### src/rtl/pld_bus_pkg.sv
// Shared types and constants for the PLD register bus initiator.
// Holds the FSM state encoding, PLD register map and default bus timing.
package pld_bus_pkg;

  typedef enum logic [1:0] {
    IDLE   = 2'd0,
    SETUP  = 2'd1,
    STROBE = 2'd2,
    HOLD   = 2'd3
  } state_e;

  localparam logic [7:0] REG1_ADDR = 8'hF0;
  localparam logic [7:0] REG2_ADDR = 8'hE0;
  localparam logic [7:0] REG3_ADDR = 8'hC0;

  localparam int DEF_SETUP_CYC  = 1;
  localparam int DEF_STROBE_CYC = 2;
  localparam int DEF_HOLD_CYC   = 1;

  function automatic int max3(input int a, input int b, input int c);
    int m;
    m = (a > b) ? a : b;
    return (m > c) ? m : c;
  endfunction

endpackage

### src/rtl/pld_bus_master.sv
// PLD register bus initiator: one valid/ready request becomes a setup/strobe/hold bus cycle.
// Build option PLD_BUS_WAIT_EN adds bus_wait_ to stretch the final strobe cycle (255-cycle timeout).
module pld_bus_master
  import pld_bus_pkg::*;
#(
  parameter int ADDR_W     = 8,
  parameter int DATA_W     = 8,
  parameter int SETUP_CYC  = DEF_SETUP_CYC,
  parameter int STROBE_CYC = DEF_STROBE_CYC,
  parameter int HOLD_CYC   = DEF_HOLD_CYC
) (
  input  logic              clk,
  input  logic              rst,
  input  logic              req_valid,
  output logic              req_ready,
  input  logic              req_write,
  input  logic [ADDR_W-1:0] req_addr,
  input  logic [DATA_W-1:0] req_wdata,
  output logic              rsp_valid,
  output logic [DATA_W-1:0] rsp_rdata,
  output logic [ADDR_W-1:0] Addr,
  output logic              CS_,
  output logic              WR_,
  output logic              OE_,
  output logic [DATA_W-1:0] bus_dout,
  output logic              bus_dout_en,
  input  logic [DATA_W-1:0] bus_din
`ifdef PLD_BUS_WAIT_EN
  , input logic             bus_wait_
`endif
);

  localparam int CNT_W = $clog2(max3(SETUP_CYC, STROBE_CYC, HOLD_CYC) + 1);
  localparam logic [CNT_W-1:0] SETUP_LD  = CNT_W'(SETUP_CYC - 1);
  localparam logic [CNT_W-1:0] STROBE_LD = CNT_W'(STROBE_CYC - 1);
  localparam logic [CNT_W-1:0] HOLD_LD   = CNT_W'(HOLD_CYC - 1);

  state_e            state_q, state_d;
  logic [CNT_W-1:0]  cnt_q, cnt_d;
  logic              write_q, write_d;
  logic [ADDR_W-1:0] addr_q, addr_d;
  logic [DATA_W-1:0] dout_q, dout_d;
  logic [DATA_W-1:0] rdata_q, rdata_d;
  logic              cs_n_q, cs_n_d;
  logic              wr_n_q, wr_n_d;
  logic              oe_n_q, oe_n_d;
  logic              dout_en_q, dout_en_d;
  logic              rsp_valid_q, rsp_valid_d;
  logic              accept;
  logic              strobe_last;
  logic              stretch;
  logic              timeout;

  assign req_ready   = (state_q == IDLE) && !rst;
  assign accept      = req_valid && req_ready;
  assign strobe_last = (state_q == STROBE) && (cnt_q == '0);

`ifdef PLD_BUS_WAIT_EN
  logic [7:0] wait_cnt_q, wait_cnt_d;

  // Stretch only the final strobe cycle; give up once 255 extensions are spent.
  assign stretch    = strobe_last && !bus_wait_;
  assign timeout    = stretch && (wait_cnt_q == 8'hFF);
  assign wait_cnt_d = (stretch && !timeout) ? wait_cnt_q + 8'd1 : 8'd0;

  always_ff @(posedge clk) begin
    if (rst) wait_cnt_q <= 8'd0;
    else     wait_cnt_q <= wait_cnt_d;
  end
`else
  assign stretch = 1'b0;
  assign timeout = 1'b0;
`endif

  always_ff @(posedge clk) begin
    if (rst) begin
      state_q     <= IDLE;
      cnt_q       <= '0;
      write_q     <= 1'b0;
      addr_q      <= '0;
      dout_q      <= '0;
      rdata_q     <= '0;
      cs_n_q      <= 1'b1;
      wr_n_q      <= 1'b1;
      oe_n_q      <= 1'b1;
      dout_en_q   <= 1'b0;
      rsp_valid_q <= 1'b0;
    end else begin
      state_q     <= state_d;
      cnt_q       <= cnt_d;
      write_q     <= write_d;
      addr_q      <= addr_d;
      dout_q      <= dout_d;
      rdata_q     <= rdata_d;
      cs_n_q      <= cs_n_d;
      wr_n_q      <= wr_n_d;
      oe_n_q      <= oe_n_d;
      dout_en_q   <= dout_en_d;
      rsp_valid_q <= rsp_valid_d;
    end
  end

  always_comb begin
    state_d = state_q;
    cnt_d   = cnt_q;
    case (state_q)
      IDLE: begin
        if (accept) begin
          state_d = SETUP;
          cnt_d   = SETUP_LD;
        end
      end
      SETUP: begin
        if (cnt_q == '0) begin
          state_d = STROBE;
          cnt_d   = STROBE_LD;
        end else begin
          cnt_d = cnt_q - 1'b1;
        end
      end
      STROBE: begin
        if (cnt_q != '0) begin
          cnt_d = cnt_q - 1'b1;
        end else if (!stretch || timeout) begin
          state_d = HOLD;
          cnt_d   = HOLD_LD;
        end
      end
      HOLD: begin
        if (cnt_q == '0) begin
          state_d = IDLE;
          cnt_d   = '0;
        end else begin
          cnt_d = cnt_q - 1'b1;
        end
      end
      default: begin
        state_d = IDLE;
        cnt_d   = '0;
      end
    endcase
  end

  // Bus strobes are decoded from the next state so every pin comes straight off a flop.
  always_comb begin
    write_d = write_q;
    addr_d  = addr_q;
    dout_d  = dout_q;
    rdata_d = rdata_q;
    if (accept) begin
      write_d = req_write;
      addr_d  = req_addr;
      dout_d  = req_wdata;
    end
    if (strobe_last && !write_q) begin
      if (timeout)      rdata_d = '1;
      else if (!stretch) rdata_d = bus_din;
    end
    cs_n_d      = (state_d == IDLE);
    oe_n_d      = (state_d != STROBE);
    wr_n_d      = (state_d == IDLE) ? 1'b1 : !write_d;
    dout_en_d   = (state_d != IDLE) && write_d;
    rsp_valid_d = (state_d == HOLD) && (cnt_d == '0);
  end

  assign rsp_valid   = rsp_valid_q;
  assign rsp_rdata   = rdata_q;
  assign Addr        = addr_q;
  assign CS_         = cs_n_q;
  assign WR_         = wr_n_q;
  assign OE_         = oe_n_q;
  assign bus_dout    = dout_q;
  assign bus_dout_en = dout_en_q;

endmodule

### config.mk
export PLATFORM = asap7
export DESIGN_NAME = pld_bus_master
export DESIGN_NICKNAME = d
export VERILOG_FILES = /design/src/rtl/pld_bus_pkg.sv /design/src/rtl/pld_bus_master.sv
export SDC_FILE = /design/constraint.sdc
export NUM_CORES = 1
export LEC_CHECK = 0
export BUFFER_PORTS_ARGS = -buffer_cell BUFx2_ASAP7_75t_R
export CORE_MARGIN = 2
export CORE_UTILIZATION = 40
export CORNER = BC
export CTS_CLUSTER_SIZE = 40
export DETAILED_ROUTE_END_ITERATION = 10
export PLACE_DENSITY = 0.66
export SYNTH_ARGS = -nofsm -noshare
export SYNTH_HDL_FRONTEND = slang
export SYNTH_SLANG_ARGS = --single-unit
### constraint.sdc
# times in ps, capacitances in fF
create_clock -name clk -period 193 [get_ports clk]
set_input_delay 0 -clock clk [delete_from_list [all_inputs] [get_ports clk]]
set_output_delay 0 -clock clk [all_outputs]
set_load 0.5 [all_outputs]
# Yosys cells after proc, flatten, opt, wreduce, memory -nomap -nowiden
# Index checks and enable logic that the tools add are counted.
[op_classes]
eq_ne = 5
n_addsub = 1
n_mux = 11
n_reduce_logical = 16
[op_table]
columns = ["op", "count"]
rows = [
  ["$mux W2", 8],
  ["$pmux W2 S4", 2],
  ["$logic_not A2 Y1", 4],
  ["$eq A2 B2 Y1 const B", 3],
  ["$logic_and A1 B1 Y1", 6],
  ["$reduce_bool A2 Y1", 2],
  ["$logic_not A1 Y1", 3],
  ["$eq A2 B1 Y1 const B", 1],
  ["$ne A2 B2 Y1 const B", 1],
  ["$reduce_or A2 Y1", 1],
  ["$sub A2 B1 Y2 const B", 1],
  ["$mux W1", 1],
]
[word_totals]
regBits = 34
inputBits = 28
elab_cells = 44
out_inout_bits = 30

# Longest topological paths before layout
# Gate-level depths: netlist (run 1).
[depth]
word_depth = 7
mapped_depth = 5

# Worst setup path before layout (run 1)
# Ideal clock, no wire load.
[synth_path]
path_kind = "flip-flop to flip-flop"
startpoint = "register state_q[0]"
endpoint = "register rdata_q[0] (netlist: rsp_rdata[0])"
path_slack_ps = 51.5
path_buffers = 1
arrival_ps = 128.4
t_required_ps = 179.9
stages_incl_launch_ff = 5
path_cell_list = "DFFHQNx1 > INVx1 > OR4x1 > BUFx3 > AOI211x1"
[synth_via]
elab_chain_cells = 3
[synth_lines]
columns = ["element", "line_no", "text"]
rows = [
  ["from (decl)", "pld_bus_master.sv:38", "state_e state_q, state_d;"],
  ["from (signal assigned)", "pld_bus_master.sv:89", "state_q <= state_d;"],
  ["$eq A2 B2 Y1", "pld_bus_master.sv:56", "assign strobe_last = (state_q == STROBE) && (cnt_q == '0);"],
  ["$logic_and A1 B1 Y1", "pld_bus_master.sv:56", ""],
  ["$logic_and A1 B1 Y1", "pld_bus_master.sv:155", "if (strobe_last && !write_q) begin"],
  ["to (signal assigned)", "pld_bus_master.sv:94", "rdata_q <= rdata_d;"],
  ["to (decl)", "pld_bus_master.sv:43", "logic [DATA_W-1:0] rdata_q, rdata_d;"],
]
# Every way passes these cells.
# A chain may end at the register's enable or synchronous reset.

# Final worst setup path (run 1)
[layout_path]
startpoint = "register state_q[1]"
endpoint = "register addr_q[3] (netlist: Addr[3])"
[layout_via]
elab_chain_cells = 3
[layout_lines]
columns = ["element", "line_no", "text"]
rows = [
  ["$logic_not A2 Y1", "pld_bus_master.sv:54", "assign req_ready = (state_q == IDLE) && !rst;"],
  ["$logic_and A1 B1 Y1", "pld_bus_master.sv:54", ""],
  ["$logic_and A1 B1 Y1", "pld_bus_master.sv:55", "assign accept = req_valid && req_ready;"],
  ["to (signal assigned)", "pld_bus_master.sv:92", "addr_q <= addr_d;"],
  ["to (decl)", "pld_bus_master.sv:41", "logic [ADDR_W-1:0] addr_q, addr_d;"],
]
# Every way passes these cells.

==> results of run 1 <==
-- registers in the layout, indices dropped and copies added (netlist names) --
name,cells
CS_,1
state_q,2
write_q,1
bus_dout,8
rsp_rdata,8
rsp_valid,1
cnt_q,2
WR_,1
Addr,8
OE_,1
bus_dout_en,1
-- per-stage QoR --
stage	power (mW)	hold WS, ps
3_5_place_dp	0.527	15.6
3_3_place_gp	0.527	15.4
5_1_grt	0.771	0.203
6_report	0.749	1.04
2_1_floorplan	0.495	1.98
4_1_cts	0.751	0.445
-- final timing paths --
path / from / to / slack (ps)
worst max register to register: state_q[1] / Addr[3] / 20
worst max-delay path: state_q[1] / Addr[3] / 20
worst min register to register: rsp_rdata[2] / rsp_rdata[2] / 41
worst min-delay path: bus_din[3] / rsp_rdata[3] / 1
-- report_power, final --
part | switching (mW) | total, mW | leakage (nW) | internal (mW)
registers | 0.0230 | 0.337 | 5.46 | 0.314
clock network | 0.0950 | 0.203 | 0.723 | 0.108
logic | 0.0940 | 0.209 | 12.9 | 0.115
total | 0.212 | 0.749 | 19.1 | 0.537
-- placed cells by master, fill, tap and decap left out, drive strengths merged --
master    n
AND2      3
BUF     121
AO21     20
OR3       3
OA211    19
AND5      8
AND4      2
NOR2      3
AO211     1
OR4       1
NAND2     3
DFFHQN   34
OA21      1
AO221     2
AOI211   10
AOI21     1
XNOR2     1
AND3      1
INV      45
-- metal layers --
metal | GRT usage | wire [um]
M2 | 0.0837 | 177
M3 | 0.100 | 254
M4 | 0.0260 | 48
M5 | 0.0267 | 50
M6 | 0 | 0
M7 | 0 | 0
-- worst register-to-register path: cells and delay by family, from the launching register on --
family	cells	stage delay, ps
compound gates	2	47
buf+inv	1	12
flops	1	66
simple gates	1	42
-- repair_timing --
item / CTS / global route
setup endpoints to repair: 0 / 0
hold buffers: 53 / 1
setup buffers: 0 / 0
hold endpoints to repair: 29 / 1
-- logic make-up (layout without fill, tap and decap cells) --
family	after synthesis	count (layout)	share of synthesized area
buffers and inverters	59	166	0.155
AOI/OAI and AO/OA	54	54	0.287
xor gates and xnor gates	1	1	0.00698
and+or+nand+nor	24	24	0.119
DFF	34	34	0.431
-- cell type report --
| class | instances | area share |
|---|---|---|
| flip-flops and latches | 34 | 0.308 |
| multi-input cells | 79 | 0.295 |
| repair buffers | 114 | 0.260 |
| inverters | 44 | 0.0607 |
| well taps | 54 | 0.0489 |
| clock buffers | 7 | 0.0258 |
| clock inverters | 1 | 0.00226 |
==> run summary, run 1 <==
Die height: 11.6 um
Slack of the critical path: 20.1 ps
Setup total negative slack: 0 ps
H-tree levels: 2
Synth Register Bits: 34
Critical Path Max Stage Delay: 66 ps
Clk sinks: 34
R2R depth: 4
Total Wirelength: 530 um
Final antenna-violating net count: 0
Die Width: 11.6 um
Async SR Flop Fraction: 0
Final-report setup violation count: 0
Worst Clk Skew: 3.63 ps
Final non-filler cell total: 333
Static leakage: 19.1 nW
Number of buffers added on ports: 57
Register area: 9.91 um2
Grt ovf: 0
Cell Pwr Density: 23300 nW/um2
Via count: 1937
Fin util: 0.588
CP required: 224 ps
Multi-input gate area: 9.49 um2
Yosys cell types: 26
Clock Pin Slew Worst Setup and Hold Paths: 26 ps
Pre-antenna DRT Iters: 3
Row count: 27
ANT cells: 0
Cell Area, Synth: 23.0 um2
Initial Utilization: 0.420
GRT Util Overall: 0.0484
Unrepaired setup endpoints after global routing: no
1st-iter DRT viols: 21
Drt drc: 0
Number of cells produced by synthesis: 172
RePlAce Congestion: 0.543
Largest net degree at the start of global routing: 23
Syn Area/Cell: 0.134 um2
Most common cell in the netlist: INVx1
Final period utilization: 0.896
Worst slack at placement: 28.7 ps
Via density: 5.82
Leading area contributor after synthesis: DFFHQNx1
Post-route cell area: 32.2 um2
Pins Over Slew Limit: 0
Worst Path Max Fanout: 19
CP top delay family: flip-flops
Post-CTS resize count: 0
First-pass GRT wire length: 848 um
CP Depth: 4
Area contributors post-synth: DFFHQNx1 43%, OA211x2 9.6%, INVx1 8.0%, AOI211x1 7.6%, AO21x2 4.4%
Synth top area share: 0.431
Worst hold stages: 4
VDD IR max: 4.81 mV
Worst skew pair latency: 38 ps
Fmax: 5.78 GHz
CP Class: flip-flop to flip-flop
WP data arrival: 204 ps
Mapped Nets: 200
# IOs: 58
Nets@finish: 306
DP HPWL: 364 um
Layout Area Growth over Synthesis: 40.1%
Critical Path Slowest Stage Cell: DFFHQNx1
Fin crit period: 173 ps
Core Box Area: 54.7 um2
CTS tree: built
Die area: 134 um2
Ratio of cells with drive above 1 in the final layout: 0.581
Worst Setup End Kind: flip-flop
Yosys Warn Count: 1
Kind of start point of the critical path: flip-flop
Commonest cells post-synth: 42 x INVx1, 34 x DFFHQNx1, 19 x OA211x2
Vias in the first global route: 1869
Run status: completed
Placed Cells: 271
CTS Buffer Depth: 2
CTS Buf Count: 5
Relative slew slack: 0.780
Tightest Pin Transition: 70.4 ps
Sequential share of the synthesized area: 0.431
Final hold vios: 0
Clock Tree Root: BUFx2
Area after DPL: 27.4 um2
Hold Crit Class: input port to flip-flop
Number of buffers and inverters on the critical path: 1
Layout filler cell count: 303
CP Cell Sequence: NAND2x2 -> OA211x2 -> AO21x2 -> BUFx2
Top FF cell, synth: DFFHQNx1
Wirelength per Cell: 1.59 um
Max-cap violations: 0
Note: power is estimated with default switching activity, not from simulation.
==> inputs of run 2 (changes only) <==
CELL_PAD_IN_SITES_DETAIL_PLACEMENT = 0   (was default)
CELL_PAD_IN_SITES_GLOBAL_PLACEMENT = 1   (was default)
CORE_UTILIZATION = 39   (was 40)
PLACE_DENSITY = default   (was 0.66)
PLACE_DENSITY_LB_ADDON = 0.1   (was default)
==> run 2 against run 1 <==
Effect of this change:
- critical endpoint is now Addr[0]
- final cell count down 0.30%
- clock-buffer cell count unchanged
- largest power group unchanged
- first-iteration DRC count is 100% higher
- sequential power about the same
- critical path type unchanged
- worst setup slack improved by 4.2 ps
- die area rose by 1.7%
==> run summary, run 2 (synthesis results as in run 1) <==
CTS Buffer Depth: 2
GRT Util Overall: 0.0528
Total Wirelength: 568 um
Logic pwr share: 0.311
Static leakage: 18.7 nW
Multi-input gate area: 9.49 um2
Worst Clk Skew: 2.23 ps
Worst slack at placement: 31.4 ps
WP data arrival: 199 ps
Initial Utilization: 0.414
Pins Over Slew Limit: 0
Worst Path Max Fanout: 18
Wirelength per Cell: 1.71 um
RePlAce Congestion: 0.543
Final period utilization: 0.874
Nets@finish: 306
Die Width: 11.7 um
Register area: 9.91 um2
Cell Pwr Density: 21500 nW/um2
Fin crit period: 169 ps
Worst Setup End Kind: flip-flop
Drt drc: 0
Setup total negative slack: 0 ps
CP Class: flip-flop to flip-flop
Grt ovf: 0
Clock Tree Root: BUFx2
Critical Path Slowest Stage Cell: DFFHQNx1
Row count: 27
CP required: 223 ps
Core Box Area: 55.5 um2
Die height: 11.7 um
Final hold vios: 0
First-pass GRT wire length: 938 um
Clock share of power: 0.196
Clk sinks: 34
Critical Path Max Stage Delay: 66 ps
Largest net degree at the start of global routing: 23
Via density: 5.76
Sw Ratio: 0.299
Sw power: 0.205 mW
Number of buffers added on ports: 57
CTS tree: built
Tightest Pin Transition: 69.3 ps
Unrepaired setup endpoints after global routing: no
Hold Crit Class: input port to flip-flop
Via count: 1911
Slack of the critical path: 24.3 ps
ANT cells: 0
Cell Int Power: 0.480 mW
Layout filler cell count: 332
Fin util: 0.573
Layout Area Growth over Synthesis: 38.4%
Fmax: 5.93 GHz
Clock Pin Slew Worst Setup and Hold Paths: 22 ps
Ratio of cells with drive above 1 in the final layout: 0.579
Pre-antenna DRT Iters: 3
Relative slew slack: 0.783
Run status: completed
CTS Buf Count: 5
Final-report setup violation count: 0
Most common cell after layout, fill and taps aside: BUFx2
1st-iter DRT viols: 42
VDD IR max: 3.99 mV
Vias in the first global route: 1952
DP HPWL: 395 um
Final antenna-violating net count: 0
Area after DPL: 27.4 um2
H-tree levels: 2
Kind of start point of the critical path: flip-flop
Commonest cells after routing, fill and taps aside: 118 x BUFx2, 42 x INVx1, 34 x DFFHQNx1, 19 x OA211x2
Post-route total power: 0.685 mW
Part of the power in registers: 0.493
Post-route cell area: 31.8 um2
Max-cap violations: 0
# IOs: 58
Worst skew pair latency: 36 ps
CP Cell Sequence: NAND2x2 -> BUFx3 -> OA211x2 -> AO21x2 -> BUFx2
Die area: 136 um2
-- run 2: cell types whose count changed in the layout (fill, tap and decap cells not counted) --
cell / previous run / this run
BUFx12: 2 / 0
BUFx2: 116 / 118
INVx3: 1 / 0
-- run 2: worst max-delay path: cells and delay by family (launching register included) --
family / cells / cell delay (ps)
flops: 1 / 66
buf+inv: 2 / 38
compound gates: 2 / 37
simple gates: 1 / 16
-- run 2: area by class of cell --
class / instances / area share
tap: 54 / 0.0495
clock buffer: 7 / 0.0160
multi-input combinational: 79 / 0.298
inverter: 44 / 0.0614
timing repair buffer: 114 / 0.263
sequential: 34 / 0.312
-- run 2: routing by layer --
metal	up-vias	track usage	wire [um]
M6	0	0	0
M1	789	-	-
M7	-	0	0
M5	0	0.0211	35
M2	978	0.102	204
M4	35	0.0308	61
M3	109	0.103	268
-- run 2: metrics by stage --
stage | std cells | hold WS, ps
finish | 332 | 2.76
global route | 332 | 1.31
CTS | 332 | 1.69
detailed placement | 271 | 15.7
global placement | 271 | 15.4
floorplan | 172 | 1.98
-- run 2: timing repair --
| item | CTS | global route |
|---|---|---|
| endpoints found under the hold margin | 28 | 0 |
| setup buffers | 0 | 0 |
| resized for setup | 0 | 0 |
| hold buffers | 54 | 0 |
-- run 2: worst paths after layout --
check,to,slack (ps),cells past startpoint,startpoint
worst min register to register,rsp_rdata[7],41,1,rsp_rdata[7]
worst min-delay path,rsp_rdata[5],3,4,bus_din[5]
worst max register to register,Addr[0],24,5,state_q[1]
worst max-delay path,Addr[0],24,5,state_q[1]
-- run 2: power groups by stage --
stage	logic [mW]	clock network, mW	registers [mW]
final	0.213	0.134	0.338
after global routing	0.226	0.142	0.340
after CTS	0.214	0.136	0.338
after detailed placement	0.184	0	0.349
after global placement	0.182	0	0.348
after floorplan	0.156	0	0.339
==> inputs of run 3 (changes only) <==
CAP_MARGIN = 20   (was default)
PLACE_DENSITY = 0.87   (was default)
PLACE_DENSITY_LB_ADDON = default   (was 0.1)
==> run 3 against run 2 <==
Effect of this change:
- combinational power about the same
- final area increased by 0.46%
- clock power increased by 20%
- total power increased by 3.7%
- via count decreased by 3.5%
- critical path depth unchanged
==> run summary, run 3 (synthesis results as in run 1) <==
Post-cts hold buffer count: 52
Setup total negative slack: 0 ps
GRT Util Overall: 0.0487
Max-cap violations: 0
Pins Over Slew Limit: 0
Register area: 9.91 um2
Critical R2R Capture: Addr[0]
Static leakage: 18.9 nW
Clock Tree Root: BUFx2
Fmax: 5.91 GHz
Kind of start point of the critical path: flip-flop
Final hold vios: 0
WP data arrival: 200 ps
Relative slew slack: 0.784
Die area: 136 um2
Run status: completed
ANT cells: 0
Via count: 1845
Final-report setup violation count: 0
Die height: 11.7 um
CTS Buffer Depth: 2
Worst Path Max Fanout: 18
1st-iter DRT viols: 43
Worst skew pair latency: 37 ps
Hold wc startpoint: bus_din[2]
CTS Buf Count: 5
Fin crit period: 169 ps
Multi-input gate area: 9.49 um2
Final antenna-violating net count: 0
Cell Pwr Density: 22200 nW/um2
Number of buffers added on ports: 57
Vias in the first global route: 1796
Grt ovf: 0
Final period utilization: 0.877
Clock Pin Slew Worst Setup and Hold Paths: 23 ps
Largest net degree at the start of global routing: 23
Post-CTS Setup Inserts: 0
DP HPWL: 367 um
Wirelength per Cell: 1.60 um
RePlAce Congestion: 0.520
Nets@finish: 305
R2R depth: 5
Ratio of cells with drive above 1 in the final layout: 0.579
First-pass GRT wire length: 853 um
Hold Crit Class: input port to flip-flop
CP required: 224 ps
Startpoint of the worst register-to-register path: state_q[1]
Worst hold stages: 4
Fin util: 0.576
R2R Setup Slk: 24 ps
Drt drc: 0
CP Class: flip-flop to flip-flop
Worst Setup End Kind: flip-flop
Commonest cells after routing, fill and taps aside: 114 x BUFx2, 42 x INVx1, 34 x DFFHQNx1, 19 x OA211x2
Unrepaired setup endpoints after global routing: no
H-tree levels: 2
Layout filler cell count: 312
Die Width: 11.7 um
Post-CTS resize count: 0
Initial Utilization: 0.414
Total Wirelength: 531 um
Hold Path Sink: rsp_rdata[2]
Via density: 5.56
Pre-antenna DRT Iters: 4
Worst Clk Skew: 2.98 ps
CTS tree: built
VDD IR max: 3.73 mV
Core Box Area: 55.5 um2
Clk sinks: 34
# IOs: 58
Most common cell after layout, fill and taps aside: BUFx2
Tightest Pin Transition: 69.2 ps
Row count: 27
Layout Area Growth over Synthesis: 39.0%
[run 3: cell types whose count changed in the layout (fill, tap and decap cells not counted)]
cell,previous run,this run
BUFx3,3,4
BUFx4f,0,3
BUFx2,118,114
[run 3: how the worst max path moves through the flow]
stage	slack (ps)	to	startpoint	depth (start not counted)
after global placement	34	OE_	state_q[1]	3
after floorplan	51	rsp_rdata[0]	state_q[0]	4
final	24	Addr[0]	state_q[1]	5
after global routing	19	bus_dout[1]	state_q[1]	5
after detailed placement	34	state_q[0]	state_q[1]	3
after CTS	27	Addr[3]	state_q[1]	5
[run 3: cell type report]
type	instances	area share
clock buffers	8	0.0224
well taps	54	0.0493
repair buffers	113	0.260
inverters	44	0.0612
flip-flops and latches	34	0.310
multi-input cells	79	0.297
[run 3: per-stage QoR]
step	power [mW]	worst slack, ps	instance area (um2)	hold WS [ps]	cells
6_report	0.710	23.7	31.9	2.05	332
2_1_floorplan	0.495	51.5	23.0	1.98	172
3_5_place_dp	0.532	33.6	27.4	15.6	272
5_1_grt	0.735	19.2	31.9	1.03	332
4_1_cts	0.714	27.3	31.9	1.53	332
3_3_place_gp	0.532	34.4	27.4	15.4	272
[run 3: metal layers]
layer	share of wire	vias to the layer above	global-route usage	routed length [um]
M3	0.47	95	0.0947	252
M1	-	788	-	-
M6	0	0	0	0
M4	0.079	44	0.0226	42
M2	0.37	916	0.0953	194
M7	0	-	0	0
M5	0.077	2	0.0256	41
[run 3: worst max-delay path, cell delays in order, from the launching register on]
cell and delay (ps):
DFFHQNx1 66, NAND2x2 17, BUFx3 25, OA211x2 25, AO21x2 12, BUFx2 12
[run 3: power breakdown]
part	switching (mW)	internal (mW)
logic	0.0950	0.117
registers	0.0228	0.314
clock network	0.0891	0.0720
